File: config.mk
export PLATFORM = asap7
export DESIGN_NAME = ram_rd_arb
export DESIGN_NICKNAME = d
export VERILOG_FILES = /design/src/rtl/ram_rd_arb.sv
export SDC_FILE = /design/constraint.sdc
export NUM_CORES = 1
export LEC_CHECK = 0
export BUFFER_PORTS_ARGS = -buffer_cell BUFx2_ASAP7_75t_R
export CAP_MARGIN = 20
export CORE_UTILIZATION = 60
export CORNER = BC
export DETAILED_ROUTE_END_ITERATION = 8
export MAX_ROUTING_LAYER = M5
export PLACE_DENSITY = 0.82
export SYNTH_ARGS = -nofsm -noshare
export SYNTH_HDL_FRONTEND = slang
export SYNTH_SLANG_ARGS = --single-unit
export TNS_END_PERCENT = 5
File: constraint.sdc
# times in ps, capacitances in fF
create_clock -name clk -period 435 [get_ports clk]
set_input_delay 87 -clock clk [delete_from_list [all_inputs] [get_ports clk]]
set_output_delay 87 -clock clk [all_outputs]
set_load 10 [all_outputs]
File: src/rtl/ram_rd_arb.sv
// ram_rd_arb: shares one RAM read port between NB_REQ requesters.
//
// A read is granted only while the requester still holds a credit, i.e. a
// free slot in its private return FIFO. Returning RAM data is therefore
// always accepted and the RAM is never back-pressured.
//
// Build option:
//   RAM_RD_ARB_RR_EN  defined   -> round-robin arbitration (pointer register)
//                     undefined -> fixed priority, lowest index wins
//
// Ports:
//   clk, s_rst_n                 clock, synchronous active-low reset
//   rd_vld/rd_rdy/rd_add         per-requester address channel (rd_rdy = grant)
//   rd_data_vld/rd_data_rdy/rd_data  per-requester FWFT return channel
//   ram_ren/ram_add              registered RAM read request
//   ram_data                     RAM data, valid RAM_LATENCY cycles after ram_ren
//   ram_req_id                   requester index behind the current ram_ren
module ram_rd_arb #(
  parameter int unsigned NB_REQ      = 2,
  parameter int unsigned ADD_W       = 8,
  parameter int unsigned DATA_W      = 32,
  parameter int unsigned RAM_LATENCY = 2,
  parameter int unsigned BUF_DEPTH   = RAM_LATENCY + 2
) (
  input  logic                       clk,
  input  logic                       s_rst_n,
  input  logic [NB_REQ-1:0]          rd_vld,
  output logic [NB_REQ-1:0]          rd_rdy,
  input  logic [NB_REQ*ADD_W-1:0]    rd_add,
  output logic [NB_REQ-1:0]          rd_data_vld,
  input  logic [NB_REQ-1:0]          rd_data_rdy,
  output logic [NB_REQ*DATA_W-1:0]   rd_data,
  output logic                       ram_ren,
  output logic [ADD_W-1:0]           ram_add,
  input  logic [DATA_W-1:0]          ram_data,
  output logic [$clog2(NB_REQ)-1:0]  ram_req_id
);

  localparam int unsigned ID_W  = $clog2(NB_REQ);
  localparam int unsigned CNT_W = $clog2(BUF_DEPTH + 1);
  localparam int unsigned PTR_W = (BUF_DEPTH > 1) ? $clog2(BUF_DEPTH) : 1;

  logic [CNT_W-1:0]  credit [NB_REQ];
  logic [NB_REQ-1:0] eligible;
  logic [NB_REQ-1:0] grant;
  logic [NB_REQ-1:0] push;
  logic [NB_REQ-1:0] pop;
  logic [ID_W-1:0]   winner;
  logic [ADD_W-1:0]  win_add;

  logic [RAM_LATENCY-1:0]           sr_vld;
  logic [RAM_LATENCY-1:0][ID_W-1:0] sr_id;

  logic [DATA_W-1:0] mem    [NB_REQ][BUF_DEPTH];
  logic [PTR_W-1:0]  wr_ptr [NB_REQ];
  logic [PTR_W-1:0]  rd_ptr [NB_REQ];
  logic [CNT_W-1:0]  fill   [NB_REQ];

  function automatic logic [PTR_W-1:0] ptr_inc(input logic [PTR_W-1:0] p);
    return (p == PTR_W'(BUF_DEPTH - 1)) ? '0 : p + PTR_W'(1);
  endfunction

  // Grants are suppressed while reset is asserted so nothing is launched
  // during reset even if a requester already drives rd_vld.
  always_comb begin
    eligible = '0;
    for (int unsigned i = 0; i < NB_REQ; i++)
      eligible[i] = s_rst_n & rd_vld[i] & (credit[i] != '0);
  end

`ifdef RAM_RD_ARB_RR_EN
  logic [ID_W-1:0] rr_ptr;
  int unsigned     cand;

  always_comb begin
    grant  = '0;
    winner = '0;
    cand   = 0;
    for (int unsigned k = 0; k < NB_REQ; k++) begin
      cand = (int'(rr_ptr) + k) % NB_REQ;
      if (grant == '0 && eligible[cand]) begin
        grant[cand] = 1'b1;
        winner      = ID_W'(cand);
      end
    end
  end

  always_ff @(posedge clk) begin
    if (!s_rst_n)
      rr_ptr <= '0;
    else if (grant != '0)
      rr_ptr <= (winner == ID_W'(NB_REQ - 1)) ? '0 : winner + ID_W'(1);
  end
`else
  always_comb begin
    grant  = '0;
    winner = '0;
    for (int unsigned k = 0; k < NB_REQ; k++) begin
      if (grant == '0 && eligible[k]) begin
        grant[k] = 1'b1;
        winner   = ID_W'(k);
      end
    end
  end
`endif

  assign rd_rdy = grant;

  always_comb begin
    win_add = '0;
    for (int unsigned i = 0; i < NB_REQ; i++)
      if (grant[i]) win_add = rd_add[i*ADD_W +: ADD_W];
  end

  // Request stage: address and id hold their last values when idle.
  always_ff @(posedge clk) begin
    if (!s_rst_n) begin
      ram_ren    <= 1'b0;
      ram_add    <= '0;
      ram_req_id <= '0;
    end else begin
      ram_ren <= (grant != '0);
      if (grant != '0) begin
        ram_add    <= win_add;
        ram_req_id <= winner;
      end
    end
  end

  // In-flight tracker: the tail lines up with the cycle ram_data is valid.
  always_ff @(posedge clk) begin
    if (!s_rst_n) begin
      sr_vld <= '0;
      sr_id  <= '0;
    end else begin
      sr_vld[0] <= ram_ren;
      sr_id[0]  <= ram_req_id;
      for (int unsigned k = 1; k < RAM_LATENCY; k++) begin
        sr_vld[k] <= sr_vld[k-1];
        sr_id[k]  <= sr_id[k-1];
      end
    end
  end

  always_comb begin
    push = '0;
    pop  = '0;
    for (int unsigned i = 0; i < NB_REQ; i++) begin
      push[i] = sr_vld[RAM_LATENCY-1] && (sr_id[RAM_LATENCY-1] == ID_W'(i));
      pop[i]  = rd_data_vld[i] & rd_data_rdy[i];
    end
  end

  // Credits: grant and pop in the same cycle cancel out.
  always_ff @(posedge clk) begin
    for (int unsigned i = 0; i < NB_REQ; i++) begin
      if (!s_rst_n)
        credit[i] <= CNT_W'(BUF_DEPTH);
      else if (grant[i] && !pop[i])
        credit[i] <= credit[i] - CNT_W'(1);
      else if (pop[i] && !grant[i])
        credit[i] <= credit[i] + CNT_W'(1);
    end
  end

  // Return FIFOs, first-word fall-through.
  always_ff @(posedge clk) begin
    for (int unsigned i = 0; i < NB_REQ; i++) begin
      if (!s_rst_n) begin
        wr_ptr[i] <= '0;
        rd_ptr[i] <= '0;
        fill[i]   <= '0;
      end else begin
        if (push[i]) begin
          mem[i][wr_ptr[i]] <= ram_data;
          wr_ptr[i]         <= ptr_inc(wr_ptr[i]);
        end
        if (pop[i])
          rd_ptr[i] <= ptr_inc(rd_ptr[i]);
        if (push[i] && !pop[i])
          fill[i] <= fill[i] + CNT_W'(1);
        else if (pop[i] && !push[i])
          fill[i] <= fill[i] - CNT_W'(1);
      end
    end
  end

`ifndef SYNTHESIS
  always_ff @(posedge clk) begin
    if (s_rst_n) begin
      for (int unsigned i = 0; i < NB_REQ; i++)
        assert (!(push[i] && fill[i] == CNT_W'(BUF_DEPTH)))
          else $fatal(1, "ram_rd_arb: return buffer %0d overflow", i);
    end
  end
`endif

  always_comb begin
    rd_data     = '0;
    rd_data_vld = '0;
    for (int unsigned i = 0; i < NB_REQ; i++) begin
      rd_data_vld[i]              = (fill[i] != '0);
      rd_data[i*DATA_W +: DATA_W] = mem[i][rd_ptr[i]];
    end
  end

endmodule

* Word level (Yosys, flattened, before mapping)
Memories as Yosys holds them, arrays and structs flattened.
Cells that the tools add are included.
** Cells by class
- Equality and inequality tests :: 4
- $add $sub $neg :: 12
- Bitwise logic cells :: 24
- Reductions and logical operators :: 25
- Multiplexer cells :: 76
- $lt $le $gt $ge :: 6
** Operators with widths (number)
- 128-bit 2-to-1 mux :: 4
- 32-bit 2-to-1 mux :: 6
- 32-bit binary-select mux with 2-bit select :: 2
- 32-bit demux with 2-bit select :: 2
- 128-bit OR reduction :: 1
- 1-bit 2-to-1 mux :: 44
- 3-bit 2-to-1 mux :: 8
- 2-bit 2-to-1 mux :: 8
- 8-bit 2-to-1 mux :: 2
- 1-bit logical AND :: 13
- 3-bit by 1-bit adder with 3-bit output (second input constant) :: 4
- 3-bit greater-or-equal comparator (second input constant) :: 4
- 2-bit NOT with 3-bit output :: 4
- 1-bit bitwise OR :: 12
- 3-bit nonzero test :: 4
- 3-bit by 1-bit subtractor with 3-bit output (second input constant) :: 4
- 2-bit by 1-bit adder with 2-bit output (second input constant) :: 4
- 2-bit == test (second input constant) :: 4
- 1-bit AND :: 6
- 1-bit zero test :: 6
- 3-bit by 1-bit < comparator with 1-bit output (second input constant) :: 2
- 1-bit NOT :: 2
- 2-bit nonzero test :: 1
** Storage, ports and cells
- Input bits :: 54
- Logic and storage cells :: 158
- Flip-flop bits (word level) :: 14
- Memory bits (writable) :: 276
- Memories kept :: 5
** Memories
- mem :: depth 2, width 128, read ports 2, clocked after Yosys merged registers in 0, write ports 1, line 54 : logic [DATA_W-1:0] mem [NB_REQ][BUF_DEPTH];
- credit :: depth 2, width 3, read ports 2, clocked after Yosys merged registers in 0, write ports 2, line 43 : logic [CNT_W-1:0] credit [NB_REQ];
- fill :: depth 2, width 3, read ports 2, clocked after Yosys merged registers in 0, write ports 2, line 57 : logic [CNT_W-1:0] fill [NB_REQ];
- rd_ptr :: depth 2, width 2, read ports 2, clocked after Yosys merged registers in 0, write ports 2, line 56 : logic [PTR_W-1:0] rd_ptr [NB_REQ];
- wr_ptr :: depth 2, width 2, read ports 2, clocked after Yosys merged registers in 0, write ports 2, line 55 : logic [PTR_W-1:0] wr_ptr [NB_REQ];

* Longest topological paths before layout
Gate-level depths: netlist of run 1.
- Word-level depth :: 13
- Mapped depth :: 9
- Gate-level depth less buffers :: 8

* Worst setup path after synthesis of run 1
No wires, ideal clock.
- Path kind :: in2reg
- Start :: in s_rst_n
- End :: mem credit[1][2] in the netlist's numbering
- Path slack :: 160.0 ps
- Stages on the path :: 8
- Required time :: 424.9 ps
- Setup time :: 10.1 ps
- Arrival :: 265.0 ps
- Cells stage by stage :: BUFx6f > NAND2x2 > AO211x2 > AND3x1 > FAx1 > AO21x1 > OR4x1 > OA211x2
** RTL lines
- start: declaration :: line 26 : input logic s_rst_n,
- end: declaration :: line 43

==> metrics.md, run 1 <==
| Metric | Value |
|---|---|
| Run status | finished, final reports clean |
| Total number of H-tree levels | 2 |
| Clock period minus worst slack | 378 ps |
| Final total negative setup slack | 0 ps |
| Antenna-violating nets left | 0 |
| Power Density | 15600 nW/um^2 |
| Root Driver | BUFx4_ASAP7_75t_R |
| Dominant combinational cell family by area after synthesis | compound AO/OA/AOI/OAI gates |
| Beginning of the worst register-to-register path | credit[1][0] |
| Biggest area consumer among synthesized cells | DFFHQNx1_ASAP7_75t_R |
| Ordered list of cells on the worst path | BUFx3, NAND2x1, OA211x2, AO21x1, BUFx2 |
| RD Place Congestion | 0.596 |
| Worst VDD drop | 4410 uV |
| Clock network latency to the later pin of the worst-skew pair | 70 ps |
| Register-to-register setup slack | 173 ps |
| Iteration-0 DRC count of the detailed router | 338 |
| Total core area | 321 um^2 |
| Final Util | 65.1% |
| Area of the die | 404 um^2 |
| Synthesis warning total | 1 |
| Worst R2R Path Depth | 7 |
| Synth top area share | 43.0% |
| Die height | about 20 um |
| Worst path slowest cell | DFFHQNx3_ASAP7_75t_R |
| Cts-stage hold buffer count | 0 |
| Proportion of synthesized chip area in sequential cells | 43.0% |
| Type of destination of the critical path | output port |
| Synthesis-stage register bit count | 290 |
| Worst setup margin | 57.4 ps |
| Number of port buffers | roughly 130 |
| Count of TritonRoute iterations in the first routing pass | 4 |
| Number of distinct library cell variants in the gate-level netlist after synthesis | 36 |
| Data required time at the worst endpoint | 348 ps |
| Floorplan die width | 20.1 um |
| Count of max-cap constraint violations | 0 |
| Average detailed-routed wire length per instance | 1.98 um |
| Starting density of the core | between 60% and 70% |
| Number of slew-limit violations in the final report | 0 |
| Transition time at the pin with the least slew margin | 171 ps |
| Number of post-CTS setup repair buffers | 0 |
| Dominant synthesized flop cell | DFFHQNx1_ASAP7_75t_R |
| Combined area of the multi-input logic cells | 93.2 um^2 |
| Source of the worst hold timing path | sr_vld[0] |
| Endpoint with the worst hold slack | sr_vld[1] |
| Sum of overflow across all layers after global routing | 0 |
| Final setup vio count | 0 |
| Pleak | roughly 140 nW |
| CTS max path bufs | 3 |
| Avg Vias per Cell | 7.27 |
| Largest delay share family, worst path | flip-flops |
| Maximum number of pins on one net before global-route repair | 99 |
| Type of the tightest min-delay check | reg2reg |
| Count of buffer and inverter cells on the critical path | 2 |
| Sort of element at the start of the critical path | flip-flop |
| Reg2reg end | credit[1][2] |
| Worst Hold Depth | 1 |
| Number of nets produced by synthesis | approximately 1600 |
| Area fraction in and, or, nand and nor cells after synthesis | a little over a fifth |
| Synthesized-area fraction occupied by ao, oa, aoi and oai cells | between 20% and 30% |
| Total routing usage reported by global routing | 13.3% |
| Share of the synthesized netlist area taken by xor and xnor gates | less than 1% |
| Fraction of the mapped netlist area in adder cells | less than 1% |
| Highest clock rate | about 2600 MHz |
| Routed length on M4 | 316 um |
| Setup CP Type | reg2out |
| Filler cells | 1659 |
| Overall via count from detail_route | 12600 |
| Post-route clock skew | approximately 4.2 ps |
| Share of cells above drive strength 1 | around 28% |
| Max-slew headroom at the worst pin | 46.6% |
| Largest fanout of any net on the critical path | 44 |
| # DRC | 0 |
| Dominant cells by area after synthesis | DFFHQNx1_ASAP7_75t_R, NOR2x1_ASAP7_75t_R, AO21x1_ASAP7_75t_R, OA211x2_ASAP7_75t_R, AO21x2_ASAP7_75t_R |
| Post-cts resize count | 0 |
| Total wire length | 3450 um |
| Clock transition time at the flip-flop clock pins of the worst setup and hold paths | around 12 ps |
| Wire length on M3 | 1620 um |
| Clock tree from TritonCTS | done |
| Via count of the first global-routing pass | about 12000 |
| Num rows | 66 |
| Clock sink total | 290 |
| Setup repair after global routing missed its margin | false |
| Synthesized area per cell | 0.131 um^2 |
| Combined area of all synthesized cells | a little under 200 um^2 |
| Layout overhead on the synthesized area | 6.43% |
| Ports placed on the boundary | ~130 |
| Number of nets in the layout | 1634 |
| Area taken by flip-flops and latches | 84.6 um^2 |
| Share of async-settable or async-resettable flops after synthesis | 0% |
| Data arrival, critical path | 291 ps |
| Worst slack at placement | roughly 110 ps |
| First-pass GRT wire length | 5600 um |
| Total inserted antenna cells | 0 |
| Cells after Synth | 1497 |
| Wire length the detailed router placed on M2 | 1400 um |
| Final count of hold timing violations | 0 |
| Period utilization | a little under 90% |
| Pwr Total | 3.25 mW |
| Peak per-stage delay on the critical path | 94 ps |
| Sum of net half-perimeters after detailed placement | 2230 um |
| Cts bufs inserted | 35 |
layout by cell type (no fill, tap or decap), types with 4 or more instances in the layout:
master / netlist / layout
AND2x2_ASAP7_75t_R: 12 / 12
AND3x1_ASAP7_75t_R: 9 / 9
AND4x1_ASAP7_75t_R: 9 / 5
AND4x2_ASAP7_75t_R: 0 / 4
AND5x1_ASAP7_75t_R: 9 / 5
AND5x2_ASAP7_75t_R: 0 / 4
AO21x1_ASAP7_75t_R: 290 / 290
AO21x2_ASAP7_75t_R: 67 / 67
AO221x1_ASAP7_75t_R: 9 / 9
BUFx2_ASAP7_75t_R: 45 / 145
BUFx3_ASAP7_75t_R: 28 / 12
BUFx4_ASAP7_75t_R: 0 / 5
BUFx4f_ASAP7_75t_R: 0 / 8
BUFx6f_ASAP7_75t_R: 13 / 12
BUFx8_ASAP7_75t_R: 0 / 31
DFFHQNx1_ASAP7_75t_R: 290 / 288
INVx1_ASAP7_75t_R: 123 / 122
NAND2x1_ASAP7_75t_R: 71 / 71
NOR2x1_ASAP7_75t_R: 293 / 293
OA211x2_ASAP7_75t_R: 76 / 76
OA21x2_ASAP7_75t_R: 17 / 17
OAI21x1_ASAP7_75t_R: 35 / 35
OR2x2_ASAP7_75t_R: 34 / 34
OR3x1_ASAP7_75t_R: 6 / 6
OR4x1_ASAP7_75t_R: 4 / 4
XNOR2x2_ASAP7_75t_R: 8 / 8
stage by stage:
step / instance area [um^2] / hold WS [ps] / instances
floorplan: 197 / 32.8 / 1497
global placement: 200 / 33.0 / 1674
detailed placement: 200 / 33.3 / 1674
CTS: 209 / 32.3 / 1738
global route: 209 / 33.3 / 1738
finish: 209 / 32.1 / 1738
how the worst max path moves through the flow:
stage                       from           end  slack, ps  cells after the start
global placement         s_rst_n  credit[1][2]        113                      8
detailed placement       s_rst_n   mem[0][196]        112                      6
finish              rd_ptr[0][0]    rd_data[5]         57                      5
floorplan                s_rst_n  credit[1][2]        160                      8
global route        rd_ptr[0][0]    rd_data[5]         47                      5
CTS                 rd_ptr[0][0]    rd_data[3]         57                      5
final cells by class:
type                            count  share of cell area, %
Tap cell                          132                   1.84
Timing Repair Buffer              155                   5.90
Inverter                          126                   2.68
Clock inverter                      1                 0.0349
Clock buffer                       63                   4.52
Sequential cell                   290                   40.5
Multi-Input combinational cell    971                   44.6
where the power goes:
group / leakage (nW) / internal (mW) / switching, mW
sequential: 39.0 / 1.20 / 0.0984
combinational: 89.7 / 0.408 / 0.644
clock: 8.05 / 0.540 / 0.366
state kept, by name, indices dropped and copies added (netlist names):
signal	cells
ram_ren	1
rd_ptr	4
credit	6
mem	256
sr_id	2
ram_add	8
ram_req_id	1
sr_vld	2
wr_ptr	4
fill	6
metal layers:
| layer | global-route usage (%) | part of all wire, % | vias up |
|---|---|---|---|
| M7 | - | 0 | - |
| M4 | 2.21 | 9.2 | 129 |
| M5 | 2.32 | 3.2 | 0 |
| M6 | - | 0 | 0 |
| M2 | 24.7 | 41 | 6727 |
| M3 | 20.5 | 47 | 658 |
| M1 | - | - | 5126 |
cells in the mapped netlist (all sizes together), types with 8 or more instances:
library cell / n
AO221: 9
AND4: 9
OR2: 34
BUF: 110
XNOR2: 8
AND3: 9
AO21: 357
NOR2: 295
OA21: 17
OA211: 76
AND5: 9
NAND2: 72
INV: 126
DFFHQN: 290
AND2: 14
OAI21: 35
logic make-up after synthesis:
kind of cell    after synthesis
fa+ha+maj                     1
buf+inv                     236
simple gates                457
flops                       290
compound gates              505
xor+xnor                      8
(Power assumes the default switching activity.)
==> run 2, diff against run 1 <==
--- a/config.mk
+++ b/config.mk
@@ -7,6 +7,7 @@
 export LEC_CHECK = 0
 export BUFFER_PORTS_ARGS = -buffer_cell BUFx2_ASAP7_75t_R
 export CAP_MARGIN = 20
+export CORE_ASPECT_RATIO = 0.75
 export CORE_UTILIZATION = 60
 export CORNER = BC
 export DETAILED_ROUTE_END_ITERATION = 8
==> run 2 against run 1 <==
Clock power down 15%. Register-to-register slack got worse by 2 ps. First-iteration DRC count increased by 13%. Critical endpoint is now rd_data[48]. Flip-flop and latch count is the same. Fmax decreased by 1.9%. Largest cell class unchanged.
==> metrics.md, run 2 (same netlist as run 1, synthesis figures left out) <==
| Metric | Value |
|---|---|
| Run status | finished, final reports clean |
| Highest clock rate | 2600 MHz |
| Endpoint with the worst hold slack | ram_add[2] |
| RD Place Congestion | 0.574 |
| # DRC | 0 |
| Sum of net half-perimeters after detailed placement | 2280 um |
| Proportion of power drawn by flip-flops and latches | 41.4% |
| Combined area of the multi-input logic cells | 93.2 um^2 |
| Overall via count from detail_route | 12500 |
| Iteration-0 DRC count of the detailed router | 383 |
| Number of post-CTS setup repair buffers | 0 |
| Psw | 1.09 mW |
| Area of the die | 405 um^2 |
| Post-route clock skew | 5.52 ps |
| Count of TritonRoute iterations in the first routing pass | 4 |
| Area taken by flip-flops and latches | 84.6 um^2 |
| Clock network latency to the later pin of the worst-skew pair | 76 ps |
| Share of cells above drive strength 1 | 27.9% |
| Avg Vias per Cell | roughly 7.3 |
| Number of nets in the layout | 1627 |
| Floorplan die width | 22.9 um |
| Switching power share of the total | 35.0% |
| Period utilization | 88.5% |
| Worst R2R Path Depth | 7 |
| Type of the tightest min-delay check | in2reg |
| Source of the worst hold timing path | rd_add[2] |
| Starting density of the core | 61.3% |
| Total core area | ~320 um^2 |
| Total wire length | 3540 um |
| Root Driver | BUFx4_ASAP7_75t_R |
| Commonest cells after routing, fill and taps aside | NOR2x1_ASAP7_75t_R, AO21x1_ASAP7_75t_R, DFFHQNx1_ASAP7_75t_R |
| Total inserted antenna cells | 0 |
| Post-cts resize count | 0 |
| Power Density | 15100 nW/um^2 |
| Most common cell after layout, fill and taps aside | NOR2x1_ASAP7_75t_R |
| Worst VDD drop | ~6500 uV |
| Ports placed on the boundary | between 100 and 150 |
| Clock transition time at the flip-flop clock pins of the worst setup and hold paths | about 12 ps |
| Total number of H-tree levels | 1 |
| Average detailed-routed wire length per instance | 2.07 um |
| Int Pwr | 2.03 mW |
| Power share of the clock group | 24.8% |
| Sum of overflow across all layers after global routing | 0 |
| Reg2reg end | credit[1][2] |
| Sort of element at the start of the critical path | flip-flop |
| Final total negative setup slack | 0 ps |
| Antenna-violating nets left | 0 |
| Post-route worst hold slack | 30.4 ps |
| Beginning of the worst register-to-register path | credit[1][0] |
| Data arrival, critical path | 298 ps |
| Largest fanout of any net on the critical path | 98 |
| Register-to-register setup slack | 171 ps |
| Number of slew-limit violations in the final report | 0 |
| Clock tree from TritonCTS | done |
| Setup repair after global routing missed its margin | false |
| Num rows | 57 |
| Max-slew headroom at the worst pin | 43.8% |
| Layout overhead on the synthesized area | 5.00% |
| Worst Hold Depth | 2 |
| Via count of the first global-routing pass | 11600 |
| Filler cells | 1629 |
| Largest register FFs | around 260 |
| Number of port buffers | 131 |
| Transition time at the pin with the least slew margin | between 150 and 200 ps |
| Final setup vio count | 0 |
| Logic gate share of total power | 33.9% |
| Setup CP Type | reg2out |
| Count of max-cap constraint violations | 0 |
| Clock period minus worst slack | 385 ps |
| Data required time at the worst endpoint | between 300 and 400 ps |
| Final count of hold timing violations | 0 |
| Cts-stage hold buffer count | 0 |
| Cts bufs inserted | 31 |
| Die height | 17.7 um |
| Maximum number of pins on one net before global-route repair | 99 |
| CTS max path bufs | 3 |
| Total routing usage reported by global routing | 13.5% |
| Pleak | 134 nW |
| Clock sink total | 290 |
| Type of destination of the critical path | output port |
| First-pass GRT wire length | ~5700 um |
[run 2: cell types whose count changed in the layout (fill, tap and decap cells not counted), sizes merged]
cell  before  now
INV      127  126
BUF      218  208
[run 2: final cells by class]
cell class | count | share of cell area, %
multi-input combinational | 971 | 45.2
tap | 114 | 1.61
clock buffer | 56 | 3.73
sequential | 290 | 41.0
timing repair buffer | 152 | 5.77
inverter | 126 | 2.72
[run 2: per-layer routing]
metal	GRT usage, %	wire [um]	vias up
M1	-	-	5108
M4	2.51	287	121
M7	-	0	-
M2	26.5	1550	6695
M3	19.9	1610	593
M6	-	0	0
M5	1.88	99	0
[run 2: how the worst max path moves through the flow]
stage	end	start	slack (ps)	cells after the start
after detailed placement	credit[1][2]	s_rst_n	108	8
after CTS	rd_data[63]	rd_ptr[1][1]	54	4
after global routing	rd_data[48]	rd_ptr[1][0]	37	5
final	rd_data[48]	rd_ptr[1][0]	50	5
after floorplan	credit[1][2]	s_rst_n	160	8
after global placement	credit[1][2]	s_rst_n	114	8
[run 2: worst max-delay path, stage by stage, from the launching register on]
cell and delay, ps:
DFFHQNx2_ASAP7_75t_R 46, BUFx6f_ASAP7_75t_R 33, NAND2x1_ASAP7_75t_R 31, OA211x2_ASAP7_75t_R 24, AO21x1_ASAP7_75t_R 13, BUFx2_ASAP7_75t_R 26
[run 2: power by group through the flow]
stage / sequential (mW) / clock (mW) / combinational (mW)
2_1_floorplan: 1.31 / 0 / 0.887
3_3_place_gp: 1.32 / 0 / 1.05
3_5_place_dp: 1.32 / 0 / 1.06
4_1_cts: 1.29 / 0.778 / 1.06
5_1_grt: 1.30 / 0.811 / 1.09
6_report: 1.29 / 0.772 / 1.06
[run 2: through the flow]
step / cell area (um^2) / total power, mW / std cells / setup slack (ps) / utilization, %
2_1_floorplan: 197 / 2.20 / 1497 / 160 / -
3_3_place_gp: 199 / 2.37 / 1653 / 114 / 61.9
3_5_place_dp: 199 / 2.38 / 1653 / 108 / 61.9
4_1_cts: 206 / 3.13 / 1709 / 53.7 / 64.3
5_1_grt: 206 / 3.20 / 1709 / 37.3 / 64.3
6_report: 206 / 3.12 / 1709 / 50.0 / 64.3
==> run 3, diff against run 2 <==
--- a/config.mk
+++ b/config.mk
@@ -5,6 +5,7 @@
 export SDC_FILE = /design/constraint.sdc
 export NUM_CORES = 1
 export LEC_CHECK = 0
+export ABC_AREA = 1
 export BUFFER_PORTS_ARGS = -buffer_cell BUFx2_ASAP7_75t_R
 export CAP_MARGIN = 20
 export CORE_ASPECT_RATIO = 0.75
==> run 3 against run 2 <==
Sequential share of layout area increased by 1.1 points. Fmax shrank 5.2%. Count of clock-buffer cells in the layout is 2 lower. Synthesized area shrank 5.3%. Hold slack got worse by 6.4 ps. Combinational power rose by 28%. Power is 12% higher. Critical endpoint is now rd_data[18]. Largest cell class unchanged.
==> metrics.md, run 3 <==
| Metric | Value |
|---|---|
| Avg Vias per Cell | just under 8 |
| Die height | 17.3 um |
| First-pass GRT wire length | 5940 um |
| Overall via count from detail_route | 12800 |
| # DRC | 0 |
| Root Driver | BUFx4_ASAP7_75t_R |
| Highest clock rate | 2460 MHz |
| Total core area | 307 um^2 |
| Wire length the detailed router placed on M2 | 1490 um |
| Total number of H-tree levels | 1 |
| Share of async-settable or async-resettable flops after synthesis | 0% |
| Reg2reg end | credit[1][2] |
| Most common cell after layout, fill and taps aside | DFFHQNx1_ASAP7_75t_R |
| Placed cell areas | 193 um^2 |
| Data arrival, critical path | 319 ps |
| Cts bufs inserted | 30 |
| Wire length on M3 | 1760 um |
| Final standard cell area without fillers | 201 um^2 |
| Synthesis warning total | 1 |
| Clock tree from TritonCTS | done |
| Largest fanout of any net on the critical path | 32 |
| Setup repair after global routing missed its margin | false |
| Clock period minus worst slack | 406 ps |
| Transition time at the pin with the least slew margin | ~190 ps |
| Num rows | 56 |
| CTS max path bufs | 3 |
| Data required time at the worst endpoint | 348 ps |
| Clock transition time at the flip-flop clock pins of the worst setup and hold paths | 13 ps |
| Floorplan die width | approximately 22 um |
| Max-slew headroom at the worst pin | 39.9% |
| Number of nets in the layout | between 1500 and 2000 |
| Number of port buffers | ~130 |
| Average detailed-routed wire length per instance | 2.28 um |
| Worst R2R Path Depth | 10 |
| Sum of overflow across all layers after global routing | 0 |
| Worst VDD drop | approximately 6000 uV |
| Count of TritonRoute iterations in the first routing pass | 4 |
| Starting density of the core | roughly three fifths |
| Total routing usage reported by global routing | roughly 15% |
| Cts-stage hold buffer count | 0 |
| Post-route clock skew | 6.77 ps |
| Number of nets produced by synthesis | about 1500 |
| Via count of the first global-routing pass | 11800 |
| Sum of net half-perimeters after detailed placement | 2390 um |
| Routed length on M4 | ~390 um |
| Filler cells | 1615 |
| Final setup vio count | 0 |
| Area of the die | 385 um^2 |
| Number of distinct library cell variants in the gate-level netlist after synthesis | 32 |
| Post-route worst hold slack | about 24 ps |
| Layout overhead on the synthesized area | 7.79% |
| Destination of the critical timing path | rd_data[18] |
| Ports placed on the boundary | between 100 and 150 |
| Biggest area consumer among synthesized cells | DFFHQNx1_ASAP7_75t_R |
| Period utilization | 93.4% |
| Post-cts resize count | 0 |
| Dominant synthesized flop cell | DFFHQNx1_ASAP7_75t_R |
| Final total negative setup slack | 0 ps |
| Number of placed instances with taps included | 1582 |
| Share of cells above drive strength 1 | 26.5% |
| Clock sink total | 290 |
| Pwr Total | 3.50 mW |
| Clock network latency to the later pin of the worst-skew pair | about 77 ps |
| Run status | finished, final reports clean |
| Combined area of all synthesized cells | 186 um^2 |
| Cell with the most instances after synthesis | DFFHQNx1_ASAP7_75t_R |
| RD Place Congestion | about 0.6 |
| Number of post-CTS setup repair buffers | 0 |
| Proportion of synthesized chip area in sequential cells | 45.4% |
| Antenna-violating nets left | 0 |
| Number of slew-limit violations in the final report | 0 |
| Total inserted antenna cells | 0 |
| Type of the tightest min-delay check | in2reg |
| Power Density | 17400 nW/um^2 |
| Dominant cells by area after synthesis | DFFHQNx1_ASAP7_75t_R, OA21x2_ASAP7_75t_R, NAND2x1_ASAP7_75t_R, AO21x1_ASAP7_75t_R, AO221x1_ASAP7_75t_R |
| Type of destination of the critical path | output port |
| Largest register FFs | 256 |
| Total wire length | ~3700 um |
| Cells after Synth | 1420 |
| CP Launch Point | rd_ptr[0][0] |
| Maximum number of pins on one net before global-route repair | 65 |
| Synthesis-stage register bit count | 290 |
| Register-to-register setup slack | 167 ps |
| Setup CP Type | reg2out |
| Count of max-cap constraint violations | 0 |
| Final cell count without fillers | around 1600 |
| Beginning of the worst register-to-register path | credit[0][0] |
| Sort of element at the start of the critical path | flip-flop |
| Pleak | 130 nW |
| Final count of hold timing violations | 0 |
| Commonest cells after routing, fill and taps aside | DFFHQNx1_ASAP7_75t_R, NAND2x1_ASAP7_75t_R, AO21x1_ASAP7_75t_R |
| Synthesized area per cell | 0.131 um^2 |
| Top post-synthesis cells by count | DFFHQNx1_ASAP7_75t_R, NAND2x1_ASAP7_75t_R, AO21x1_ASAP7_75t_R |
| Synth top area share | 45.4% |
| Iteration-0 DRC count of the detailed router | 327 |
run 3: cell count changes in the layout (fill, tap and decap cells not counted), sizes merged, moves of 72 or more:
cell   before  now
NOR2      295   33
AND3        9  103
AO21      357  171
AOI21       3   77
OA211      76    4
OA21       17  165
NAND2      72  198
run 3: per-stage QoR:
step | worst slack [ps] | util, %
after global placement | 103 | 62.9
after floorplan | 153 | -
final | 28.9 | 65.4
after global routing | 17.8 | 65.4
after CTS | 30.9 | 65.4
after detailed placement | 99.2 | 62.9
run 3: routing by layer:
metal	GRT usage, %	part of all wire [%]
M7	-	0
M3	22.6	47
M5	2.09	2.8
M2	29.2	40
M4	2.30	10
M6	-	0
run 3: area by class of cell:
type	count	area, um^2	share of cell area, %
clock buffers	54	7.44	3.71
inverters	168	7.38	3.68
multi-input cells	861	86.4	43.1
flip-flops and latches	290	84.6	42.1
well taps	112	3.27	1.63
repair buffers	151	11.6	5.78
run 3: power by group:
group,switching (mW),internal [mW],total [mW]
clock network,0.346,0.410,0.757
logic,0.840,0.524,1.36
registers,0.129,1.25,1.38
total,1.32,2.18,3.50
run 3: how the worst min path moves through the flow:
stage	start	endpoint	slack [ps]	depth (start not counted)
floorplan	sr_id[0]	sr_id[1]	33	1
global placement	sr_vld[0]	sr_vld[1]	33	1
detailed placement	sr_id[0]	sr_id[1]	34	1
CTS	rd_add[12]	ram_add[4]	21	3
global route	rd_add[12]	ram_add[4]	18	3
finish	rd_add[11]	ram_add[3]	24	3
run 3: logic make-up (layout without fill, tap and decap cells):
kind of cell | Yosys count | count (layout) | synth area share [%]
AO/OA/AOI/OAI | 501 | 501 | 28.5
AND/OR/NAND/NOR | 354 | 354 | 17.4
flip-flops | 290 | 290 | 45.4
buffers and inverters | 269 | 373 | 8.16
XOR/XNOR | 5 | 5 | 0.431
adder cells (fa/ha/maj) | 1 | 1 | 0.110
run 3: critical path: stages, from the launching register on:
cell	delay (ps)
DFFHQNx1_ASAP7_75t_R	70
NOR2x1_ASAP7_75t_R	87
AO221x1_ASAP7_75t_R	47
BUFx2_ASAP7_75t_R	27
